### src/rtl/shiftregister_pkg.sv
// Shared definitions for the universal shift register.
// Holds the operation-select encodings, the burst FSM state type and a
// helper that tells whether a mode actually moves bits (shift or rotate).
package shiftregister_pkg;

  localparam int MODE_W = 3;

  localparam logic [MODE_W-1:0] MODE_HOLD = 3'd0;
  localparam logic [MODE_W-1:0] MODE_SHR  = 3'd1;
  localparam logic [MODE_W-1:0] MODE_SHL  = 3'd2;
  localparam logic [MODE_W-1:0] MODE_LOAD = 3'd3;
  localparam logic [MODE_W-1:0] MODE_ROR  = 3'd4;
  localparam logic [MODE_W-1:0] MODE_ROL  = 3'd5;

  typedef enum logic {
    ST_IDLE  = 1'b0,
    ST_SHIFT = 1'b1
  } state_e;

  // True for the modes a burst repeats; hold, load and the reserved codes
  // complete a burst immediately without entering SHIFT.
  function automatic logic is_step_mode(input logic [MODE_W-1:0] m);
    return (m == MODE_SHR) || (m == MODE_SHL) ||
           (m == MODE_ROR) || (m == MODE_ROL);
  endfunction

endpackage

### src/rtl/shift_step.sv
// One step of the shift register datapath, purely combinational.
// Shared by the free-running path and the burst engine.
// Ports:
//   cur_val  - current register contents
//   mode     - operation select (reserved codes hold)
//   sin_right- fill bit entering bit 0 on a right shift
//   sin_left - fill bit entering bit WIDTH-1 on a left shift
//   preset   - parallel load value
//   next_val - register contents after one step
// "Right" moves bit i to bit i+1; "left" moves bit i to bit i-1.
module shift_step
  import shiftregister_pkg::*;
#(
  parameter int WIDTH = 4
) (
  input  logic [WIDTH-1:0]  cur_val,
  input  logic [MODE_W-1:0] mode,
  input  logic              sin_right,
  input  logic              sin_left,
  input  logic [WIDTH-1:0]  preset,
  output logic [WIDTH-1:0]  next_val
);

  always_comb begin
    // NOTE: every combinational output gets a default first so no path can
    // leave it unassigned and infer a latch.
    next_val = cur_val;
    case (mode)
      MODE_SHR:  next_val = {cur_val[WIDTH-2:0], sin_right};
      MODE_SHL:  next_val = {sin_left, cur_val[WIDTH-1:1]};
      MODE_LOAD: next_val = preset;
      MODE_ROR:  next_val = {cur_val[WIDTH-2:0], cur_val[WIDTH-1]};
      MODE_ROL:  next_val = {cur_val[0], cur_val[WIDTH-1:1]};
      default:   next_val = cur_val;
    endcase
  end

endmodule

### src/rtl/universal_shift_register.sv
// Universal shift register with free-running per-cycle control and a
// counted burst engine.
// Ports:
//   clockpulse       - clock, rising edge
//   clear            - synchronous active-high reset, highest priority
//   mode             - operation select (see shiftregister_pkg)
//   start            - burst request, sampled only in IDLE
//   count            - number of steps for a burst
//   serialInputRight - fill bit for right shifts (enters bit 0)
//   serialInputLeft  - fill bit for left shifts (enters bit WIDTH-1)
//   preset           - parallel load value
//   out / notout     - register contents and their complement
//   serialOutRight   - out[WIDTH-1]
//   serialOutLeft    - out[0]
//   busy             - high while a burst is stepping
//   done             - one-cycle pulse when a burst completes
module universal_shift_register
  import shiftregister_pkg::*;
#(
  parameter int WIDTH       = 4,
  parameter int COUNT_WIDTH = 4
) (
  input  logic                   clockpulse,
  input  logic                   clear,
  input  logic [MODE_W-1:0]      mode,
  input  logic                   start,
  input  logic [COUNT_WIDTH-1:0] count,
  input  logic                   serialInputRight,
  input  logic                   serialInputLeft,
  input  logic [WIDTH-1:0]       preset,
  output logic [WIDTH-1:0]       out,
  output logic [WIDTH-1:0]       notout,
  output logic                   serialOutRight,
  output logic                   serialOutLeft,
  output logic                   busy,
  output logic                   done
);

  state_e                 state_q, state_d;
  logic [WIDTH-1:0]       out_q, out_d;
  logic                   busy_q, busy_d;
  logic                   done_q, done_d;
  logic [MODE_W-1:0]      mode_lat_q, mode_lat_d;
  logic [COUNT_WIDTH-1:0] remaining_q, remaining_d;

  logic [MODE_W-1:0]      step_mode;
  logic [WIDTH-1:0]       step_next;

  // While a burst runs the latched mode drives the datapath; the live mode
  // input is ignored until the FSM is back in IDLE.
  assign step_mode = (state_q == ST_SHIFT) ? mode_lat_q : mode;

  shift_step #(.WIDTH(WIDTH)) u_step (
    .cur_val  (out_q),
    .mode     (step_mode),
    .sin_right(serialInputRight),
    .sin_left (serialInputLeft),
    .preset   (preset),
    .next_val (step_next)
  );

  always_comb begin
    state_d     = state_q;
    out_d       = out_q;
    busy_d      = busy_q;
    done_d      = 1'b0;
    mode_lat_d  = mode_lat_q;
    remaining_d = remaining_q;

    unique case (state_q)
      ST_IDLE: begin
        if (start) begin
          mode_lat_d = mode;
          if (count == '0 || !is_step_mode(mode)) begin
            // Degenerate burst: finishes on the accepting edge. Only a load
            // changes the register here.
            done_d = 1'b1;
            if (mode == MODE_LOAD) out_d = step_next;
          end else begin
            state_d     = ST_SHIFT;
            busy_d      = 1'b1;
            remaining_d = count;
          end
        end else begin
          out_d = step_next;
        end
      end
      ST_SHIFT: begin
        out_d       = step_next;
        remaining_d = remaining_q - COUNT_WIDTH'(1);
        // remaining_q is at least 1 in SHIFT, so the decrement never wraps.
        if (remaining_q == COUNT_WIDTH'(1)) begin
          state_d = ST_IDLE;
          busy_d  = 1'b0;
          done_d  = 1'b1;
        end
      end
      default: state_d = ST_IDLE;
    endcase
  end

  always_ff @(posedge clockpulse) begin
    // NOTE: state registers use non-blocking assignments so every flop
    // samples the pre-edge values, independent of statement order.
    if (clear) begin
      state_q     <= ST_IDLE;
      out_q       <= '0;
      busy_q      <= 1'b0;
      done_q      <= 1'b0;
      mode_lat_q  <= MODE_HOLD;
      remaining_q <= '0;
    end else begin
      state_q     <= state_d;
      out_q       <= out_d;
      busy_q      <= busy_d;
      done_q      <= done_d;
      mode_lat_q  <= mode_lat_d;
      remaining_q <= remaining_d;
    end
  end

  assign out            = out_q;
  assign notout         = ~out_q;
  assign serialOutRight = out_q[WIDTH-1];
  assign serialOutLeft  = out_q[0];
  assign busy           = busy_q;
  assign done           = done_q;

endmodule
### config.mk
export PLATFORM = asap7
export DESIGN_NAME = universal_shift_register
export DESIGN_NICKNAME = d
export VERILOG_FILES = /design/src/rtl/shiftregister_pkg.sv /design/src/rtl/shift_step.sv /design/src/rtl/universal_shift_register.sv
export SDC_FILE = /design/constraint.sdc
export NUM_CORES = 1
export LEC_CHECK = 0
export ABC_CLOCK_PERIOD_IN_PS = 180
export BUFFER_PORTS_ARGS = -buffer_cell BUFx4_ASAP7_75t_R
export CELL_PAD_IN_SITES_DETAIL_PLACEMENT = 1
export CELL_PAD_IN_SITES_GLOBAL_PLACEMENT = 1
export CORE_MARGIN = 1
export CORE_UTILIZATION = 37
export CORNER = BC
export DETAILED_ROUTE_END_ITERATION = 12
export PLACE_DENSITY_LB_ADDON = 0.1
export SYNTH_ARGS = -nofsm -noshare
export SYNTH_HDL_FRONTEND = slang
export SYNTH_HIERARCHICAL = 1
export SYNTH_MINIMUM_KEEP_SIZE = 0
export SYNTH_SLANG_ARGS = --single-unit
### constraint.sdc
# times in ps, capacitances in fF
create_clock -name clockpulse -period 180 [get_ports clockpulse]
set_input_delay 9 -clock clockpulse [delete_from_list [all_inputs] [get_ports clockpulse]]
set_output_delay 9 -clock clockpulse [all_outputs]
set_load 2 [all_outputs]
* Yosys cells after proc, flatten, opt, wreduce, memory -nomap -nowiden
Cells that the tools add are included.
W data, S select, Z words.
** Storage, ports and cells
- Input port bits :: 16
- Register bits :: 14
** Operators by class
- $add $sub $neg :: 1
- Multiplexer cells :: 21
- Reductions and logical operators :: 10
- Bitwise gates (word level) :: 2
- Eq/ne operators :: 16
** Operators by type and width (number)
- $mux W4 :: 5
- $pmux W4 S5 :: 1
- $pmux W4 S2 :: 2
- $eq A3 B2 Y1 const B :: 4
- $eq A3 B3 Y1 const B :: 4
- $mux W1 :: 9
- $eq A3 B1 Y1 const B :: 2
- $ne A3 B3 Y1 const B :: 2
- $pmux W1 S2 :: 3
- $reduce_and A2 Y1 :: 3
- $eq A4 B1 Y1 const B :: 1
- $logic_not A4 Y1 :: 1
- $logic_or A1 B1 Y1 :: 4
- $ne A2 B2 Y1 const B :: 2
- $not A4 Y4 :: 1
- $sub A4 B1 Y4 const B :: 1
- $mux W3 :: 1
- $reduce_and A3 Y1 :: 1
- $ne A2 B1 Y1 const B :: 1
- $logic_not A1 Y1 :: 1
- $not A1 Y1 :: 1

* Logic depth before layout (Yosys ltp)
Gate-level depths: netlist of the first run.
- Word-level depth :: 9
- Depth in mapped cells :: 9
- Gate-level depth less buffers :: 8

* Modules after synthesis
Netlist of the first run, hierarchy kept.
** By module, submodules not included
- universal_shift_register :: area an instance 10.920 µm², times used 1, cells each 87
- shift_step :: area an instance 4.243 µm², times used 1, cells each 46

* Worst setup path after synthesis of the first run
OpenSTA, ideal clock, no wires.
- Kind :: register to register
- From :: reg state_q
- To :: reg out_q[0] (netlist: out[0])
- Path buffers :: 2
- Library setup time :: 10.1 ps
- Cell stages (with the launch flop) :: 10
- Required time :: 169.9 ps
- Setup slack :: -22.2 ps
- Arrival time :: 192.0 ps
- Cells stage by stage :: DFFHQNx1 -> BUFx3 -> NAND2x1 -> OA21x2 -> BUFx6f -> INVx3 -> AND3x1 -> AO32x1 -> OR4x1 -> OA211x2
** On the way
- Cells in the longest elaborated chain, start to end :: 7
- Elaborated cells on any way between the ends :: 15
- Those cells by class :: eq/ne (7); mux (6); bitwise (1); reduce/logical (1)
** RTL lines
- from (decl) :: line universal_shift_register.sv:39 : state_e state_q, state_d;
- from (signal assigned) :: line universal_shift_register.sv:113 : state_q <= state_d;
- $mux W3 (*) :: line universal_shift_register.sv:51 : assign step_mode = (state_q == ST_SHIFT) ? mode_lat_q : mode;
- net step_mode[1] :: line universal_shift_register.sv:46 : logic [MODE_W-1:0] step_mode;
- $eq A3 B3 Y1, or another cell as far along :: line shift_step.sv:28 : case (mode)
- $pmux W4 S5 (*) :: line shift_step.sv:28
- $mux W4 :: line universal_shift_register.sv:78 : if (mode == MODE_LOAD) out_d = step_next;
- $mux W4 :: line universal_shift_register.sv:74 : if (count == '0 || !is_step_mode(mode)) begin
- $mux W4 :: line universal_shift_register.sv:72 : if (start) begin
- $pmux W4 S2 (*) :: line universal_shift_register.sv:70 : unique case (state_q)
- net out_d[0] :: line universal_shift_register.sv:40 : logic [WIDTH-1:0] out_q, out_d;
- to (signal assigned) :: line universal_shift_register.sv:114 : out_q <= out_d;
- to (decl) :: line universal_shift_register.sv:40
Mark *: on every way through the listed nets, which the timed path passes. The rest lies on a longest branch. The select of a mux whose other input is x is not followed.
A chain may end at the register's enable or synchronous reset.

* Worst setup path after layout of the first run
Same ends and word-level chain as after synthesis.

==> results of run 1 <==
## worst max-delay path, stage by stage (launching register included)
cell and delay, ps:
DFFHQNx2 55, NAND2x1 11, OA21x2 28, INVx5 10, AND3x1 17, AO32x1 24, OR4x1 23, OA211x2 22
## worst max-delay path by stage
stage,start,end,slack (ps),depth (start not counted)
CTS,state_q,out[0],-10,7
global placement,state_q,out[0],-18,7
detailed placement,state_q,out[3],-19,7
floorplan,state_q,out[0],-18,9
global route,state_q,out[0],-15,7
finish,state_q,out[0],-11,7
## registers in the layout, summed over array words and instances (netlist names)
signal       cells
done             1
remaining_q      4
busy             1
state_q          1
out              4
mode_lat_q       3
## stage by stage
step,area (um^2),setup WS [ps],hold slack [ps],util (%),setup TNS (ps)
floorplan,15.4,-17.7,12.1,-,-61.0
global placement,19.9,-18.2,25.5,50.3,-57.9
detailed placement,19.9,-18.6,26.0,50.3,-68.2
CTS,20.8,-9.74,0.813,52.7,-33.4
global route,20.9,-15.1,1.07,52.9,-54.2
finish,20.9,-10.7,1.33,52.9,-38.7
## synthesized netlist by cell type, types with 3 or more instances
master and number:
AND2x2 11, AND3x1 12, AO21x1 11, AO32x1 3, AOI21x1 6, BUFx2 3
DFFHQNx1 14, INVx1 16, NAND2x1 14, OA211x2 9, OA21x2 6, OR3x1 6
OR4x1 3
## repair_timing
action,4_1_cts,5_1_grt
hold buffers,4,0
setup buffers,1,1
cloned,1,0
endpoints found under the setup margin,4,4
resized for setup,4,0
pin swaps,4,5
hold endpoints to repair,5,0
## power groups by stage
| stage | sequential [uW] | combinational [uW] | clock (uW) |
|---|---|---|---|
| final | 147 | 204 | 76.4 |
| after global routing | 148 | 212 | 80.9 |
| after CTS | 147 | 203 | 78.7 |
| after detailed placement | 151 | 195 | 0 |
| after global placement | 151 | 193 | 0 |
| after floorplan | 152 | 142 | 0 |
## final cells by class
cell class | instances | share of cell area (%)
Sequential cell | 14 | 19.6
Inverter | 18 | 4.32
Timing Repair Buffer | 45 | 20.7
Clock buffer | 4 | 1.60
Multi-Input combinational cell | 96 | 47.4
Tap cell | 46 | 6.41
## per-layer routing
| layer | vias to the layer above | global-route usage (%) | share of wire (%) |
|---|---|---|---|
| M7 | - | 0 | 0 |
| M6 | 0 | 0 | 0 |
| M5 | 0 | 2.14 | 5.1 |
| M4 | 17 | 2.04 | 8.1 |
| M3 | 61 | 12.8 | 46 |
| M2 | 728 | 15.0 | 40 |
| M1 | 550 | - | - |
## cells by family (layout without fill, tap and decap cells)
group | count (synthesis) | in the layout | synth area share (%)
compound gates | 39 | 40 | 28.4
buf+inv | 24 | 67 | 9.42
simple gates | 53 | 53 | 32.1
xor+xnor | 3 | 3 | 3.17
flops | 14 | 14 | 26.9
==> results by group, run 1 <==
Worst setup path
  • Worst-path fanout max: 7
  • Reg2reg start: state_q
  • Crit path capture type: flip-flop
  • Crit path kind: flip-flop to flip-flop
  • Reg2Reg Depth: 7
  • Critical Path AT: 224 ps
  • Reg-to-reg slack, setup: -11 ps
  • Startpoint types: flip-flop
  • CP required: 213 ps
  • RR Endpoint: out[0]

Job
  • # Max-Cap Violations: 0

Place
  • GPL Wtd Cong: roughly 0.5
  • Detail Placement HPWL: roughly 270 um
  • I/O Buffers: 27
  • Cells after DPL: 212

STA
  • RSZ-0062 raised after global routing: true
  • Slew headroom: 86.9%
  • Setup WS post-layout: -10.7 ps
  • Hold Violations, Final: 0
  • Peak Freq: 5.24 GHz
  • Fin crit share: 106%
  • Slew @ Worst Pin: 41.9 ps
  • Setup-failing EPs final: 4
  • Final-report max-slew violation count: 0
  • Setup Skew: 2.05 ps
  • Min Tclk post-route: 191 ps

Min path
  • HP Start: clear
  • Type of the worst min-delay path: primary input to flip-flop
  • Hold path depth: 3
  • Hold path endpoint: busy

Synth
  • Synthesized area: roughly 15 um^2
  • Prevailing post-synth register cell: DFFHQNx1
  • Syn_nets: 149
  • Post-Synthesis Cells: 133
  • Sequential-to-total area share from yosys stat: 26.9%
  • FFs w/ async S/R, synth: 0%
  • Yosys cell types: 27
  • Largest area contributor in the netlist: DFFHQNx1
  • Post-Syn Area per Cell: 0.114 um^2
  • Synth area leaders: DFFHQNx1 27%, NAND2x1 8.1%, AND3x1 6.9%, OA211x2 6.9%, AND2x2 6.3%
  • Synthesis Warnings: 33
  • Synth top area share: 26.9%
  • Yosys reg bits: 14

Detailed routing
  • Routed WL: approximately 360 um
  • Routed Antenna Nets: 0
  • M4 WL post-DR: 29 um
  • Iteration-0 DRC Markers: 2
  • Routed wl M3: 164 um
  • Drt first pass iters: 2
  • DR vias: 1,356
  • Post-route DRC violation count: 0
  • Via density per instance: 6.08
  • Wire length on M2: 144 um
  • Per-cell routed wire length: about 1.6 um

GRT
  • Vias in the first global route: 1,389
  • GRT Total Usage: 6.57%
  • Largest net degree at the start of global routing: 10
  • Global-route wire length before repair: 597 um
  • Total grt overflow: 0

Power and ir drop
  • P_sw: 142 uW
  • Sequential share of power: 34.4%
  • Switching part of the total: approximately 33%
  • Leak: 0.0145 uW
  • Max IR drop VDD: 5.41 mV
  • Cell Int Power: 286 uW
  • Power per Cell Area: ~20,000 nW/um^2
  • Power, Total: 427 uW
  • Comb pwr share: a little under half
  • Clock share of power: 17.9%

Clocking
  • Max Root-Sink Buffers: 2
  • CTS Buf Count: 3
  • Worst-skew pair later-pin latency: 31 ps
  • Clk sinks: 14
  • CTS tree: done
  • Clock Tree Root: BUFx2
  • Worst-path clk slew: a little over 20 ps
  • # H-tree levels: 1

Layout
  • Fillers: around 310
  • Multi-input combinational cell area: 9.93 um^2
  • Antenna diodes: 0
  • Area growth syn-to-layout: 38.1%
  • Final Non-Filler Cells: 223
  • Nets: 194
  • Most common cell after layout, fill and taps aside: BUFx4
  • Commonest cells after routing, fill and taps aside: 27 x BUFx4, 15 x INVx1, 14 x NAND2x1
  • Share of layout cells above drive strength 1: between 50% and 60%
  • FF+latch area: 4.10 um^2

Die
  • Die ar.: 70.6 um^2
  • Die W: between 8 and 9 um
  • Initial Util: a little under two fifths
  • Num ports: 28
  • Chip height: 8.40 um
  • Floorplan row count: 23
  • Core area: 39.6 um^2

Status
  • Failing checks: setup timing
  • Status: finished with violations
No activity file was read; power rests on OpenSTA's default activity.
==> run 2, diff against run 1 <==
--- a/config.mk
+++ b/config.mk
@@ -14,6 +14,7 @@
 export CORNER = BC
 export DETAILED_ROUTE_END_ITERATION = 12
 export PLACE_DENSITY_LB_ADDON = 0.1
+export SKIP_LAST_GASP = 1
 export SYNTH_ARGS = -nofsm -noshare
 export SYNTH_HDL_FRONTEND = slang
 export SYNTH_HIERARCHICAL = 1
==> run 2 against run 1 <==
The run still ends with setup timing unresolved. Clock power about the same. Sequential power barely moved. Via count shrank 0.29%. Combinational power about the same. First-iteration DRC count stayed put. Worst hold slack did not move. Routed wire length did not move. Sequential share of layout area is the same. Critical path type unchanged. Critical endpoint unchanged. Largest power group unchanged.
==> results by group, run 2 (synthesis results as in run 1) <==
Power and ir drop
  • Max IR drop VDD: 5.41 mV (about the same)
  • P_sw: 142 uW (unchanged)
  • Leak: 0.0145 uW (unchanged)
  • Power per Cell Area: 20,400 nW/um^2 (about the same)
  • Sequential share of power: 34.4% (about the same)
  • Cell Int Power: 286 uW (about the same)
  • Comb pwr share: 47.7% (about the same)
  • Power, Total: 427 uW (about the same)
  • Clock share of power: 17.9% (about the same)
  • Switching part of the total: 33.2% (about the same)

Clocking
  • Clock Tree Root: BUFx2 (unchanged)
  • Clk sinks: 14 (unchanged)
  • CTS tree: done (unchanged)
  • Worst-skew pair later-pin latency: 31 ps (about the same)
  • CTS Buf Count: 3 (unchanged)
  • Worst-path clk slew: 20 ps (about the same)
  • # H-tree levels: 1 (unchanged)
  • Max Root-Sink Buffers: 2 (unchanged)

Detailed routing
  • M4 WL post-DR: 28 um (was 29 um)
  • Via density per instance: 6.06 (was 6.08)
  • Routed wl M3: 164 um (unchanged)
  • Drt first pass iters: 2 (unchanged)
  • Per-cell routed wire length: 1.60 um (unchanged)
  • Routed Antenna Nets: 0 (unchanged)
  • Iteration-0 DRC Markers: 2 (unchanged)
  • Routed WL: 356 um (unchanged)
  • Wire length on M2: 145 um (was 144 um)
  • DR vias: 1,352 (was 1,356)
  • Post-route DRC violation count: 0 (unchanged)

Worst setup path
  • Slowest CP cell: DFFHQNx2 (unchanged)
  • Crit path kind: flip-flop to flip-flop (unchanged)
  • WP buf/inv: 1 (unchanged)
  • Reg2Reg Depth: 7 (unchanged)
  • Max incr delay on CP: 55 ps (about the same)
  • Worst-path fanout max: 7 (unchanged)
  • Reg2reg start: state_q (unchanged)
  • Worst-path cell chain: NAND2x1 > OA21x2 > INVx5 > AND3x1 > AO32x1 > OR4x1 > OA211x2 (unchanged)
  • RR Endpoint: out[0] (unchanged)
  • Crit path capture type: flip-flop (unchanged)
  • CP delay by family, top: compound AO/OA/AOI/OAI gates (unchanged)
  • Reg-to-reg slack, setup: -11 ps (about the same)
  • CP required: 213 ps (about the same)
  • Startpoint types: flip-flop (unchanged)
  • Critical Path AT: 224 ps (about the same)

Place
  • GPL Wtd Cong: 0.487 (unchanged)
  • Worst slack at placement: -18.6 ps (unchanged)
  • Detail Placement HPWL: 274 um (unchanged)
  • Cells after DPL: 212 (unchanged)
  • I/O Buffers: 27 (unchanged)

STA
  • Final-report max-slew violation count: 0 (unchanged)
  • Setup Skew: 2.05 ps (unchanged)
  • Slew @ Worst Pin: 42.0 ps (was 41.9 ps)
  • Fin crit share: 106% (about the same)
  • Slew headroom: 86.9% (about the same)
  • Hold Violations, Final: 0 (unchanged)
  • Peak Freq: 5.24 GHz (about the same)
  • Final setup TNS: -37.6 ps (was -38.7 ps)
  • Setup-failing EPs final: 4 (unchanged)
  • RSZ-0062 raised after global routing: true (unchanged)
  • Setup WS post-layout: -10.7 ps (about the same)
  • Min Tclk post-route: 191 ps (about the same)

Die
  • Die W: 8.40 um (unchanged)
  • Core area: 39.6 um^2 (unchanged)
  • Floorplan row count: 23 (unchanged)
  • Die ar.: 70.6 um^2 (unchanged)
  • Chip height: 8.40 um (unchanged)
  • Initial Util: 38.3% (unchanged)
  • Num ports: 28 (unchanged)

Layout
  • Final Non-Filler Cells: 223 (unchanged)
  • Area growth syn-to-layout: 38.1% (unchanged)
  • Antenna diodes: 0 (unchanged)
  • Commonest cells after routing, fill and taps aside: 27 x BUFx4, 15 x INVx1, 14 x NAND2x1 (unchanged)
  • Nets: 194 (unchanged)
  • Most common cell after layout, fill and taps aside: BUFx4 (unchanged)
  • Share of layout cells above drive strength 1: 50.3% (unchanged)

Min path
  • Type of the worst min-delay path: primary input to flip-flop (unchanged)
  • Hold path endpoint: busy (unchanged)
  • HP Start: clear (unchanged)
  • Hold path depth: 3 (unchanged)

Job
  • # Max-Cap Violations: 0 (unchanged)

GRT
  • Total grt overflow: 0 (unchanged)
  • Largest net degree at the start of global routing: 10 (unchanged)
  • GRT Total Usage: 6.59% (was 6.57%)
  • Vias in the first global route: 1,387 (was 1,389)
  • Global-route wire length before repair: 599 um (was 597 um)

Status
  • Failing checks: setup timing (unchanged)
  • Status: finished with violations (unchanged)
-- run 2: cell counts in the layout (fill, tap and decap cells not counted) --
No cell type changed its count.
-- run 2: how the worst max path moves through the flow --
stage	startpoint	slack, ps	cells past startpoint	end
6_report	state_q	-11	7	out[0]
5_1_grt	state_q	-15	7	out[0]
4_1_cts	state_q	-10	7	out[0]
3_5_place_dp	state_q	-19	7	out[3]
3_3_place_gp	state_q	-18	7	out[0]
2_1_floorplan	state_q	-18	9	out[0]
-- run 2: through the flow --
step	hold WS (ps)	instance area (um^2)	util, %
6_report	1.33	20.9	52.9
4_1_cts	0.813	20.8	52.5
3_5_place_dp	26.0	19.9	50.3
5_1_grt	1.07	20.9	52.9
2_1_floorplan	12.1	15.4	-
3_3_place_gp	25.5	19.9	50.3
-- run 2: cell type report --
class | count | area, um^2
Sequential cell | 14 | 4.10
Inverter | 18 | 0.904
Tap cell | 46 | 1.34
Timing Repair Buffer | 45 | 4.33
Clock buffer | 4 | 0.335
Fill cell | 311 | 18.6
Multi-Input combinational cell | 96 | 9.93
-- run 2: timing repair --
| item | in CTS | in global routing |
|---|---|---|
| setup buffers | 1 | 1 |
| pin swaps | 3 | 5 |
| endpoints found under the setup margin | 4 | 4 |
| cloned | 1 | 0 |
| hold buffers | 4 | 0 |
| resized for setup | 3 | 2 |
| endpoints found under the hold margin | 5 | 0 |
-- run 2: worst min-delay path, delay by kind of cell --
kind | cells | cell delay (ps)
buffers and inverters | 2 | 30
AOI/OAI and AO/OA | 1 | 6
-- run 2: metal layers --
metal  global-route usage, %  vias up  share of wire (%)
M4                      2.04       17                7.9
M5                      2.14        0                5.1
M1                         -      550                  -
M6                         0        0                  0
M2                      15.2      726                 41
M3                      12.8       59                 46
M7                         0        -                  0
-- run 2: power groups by stage --
stage	Combinational, uW	Clock [uW]	Sequential (uW)
6_report	204	76.4	147
5_1_grt	212	80.9	148
4_1_cts	202	78.7	147
3_5_place_dp	195	0	151
3_3_place_gp	193	0	151
2_1_floorplan	142	0	152
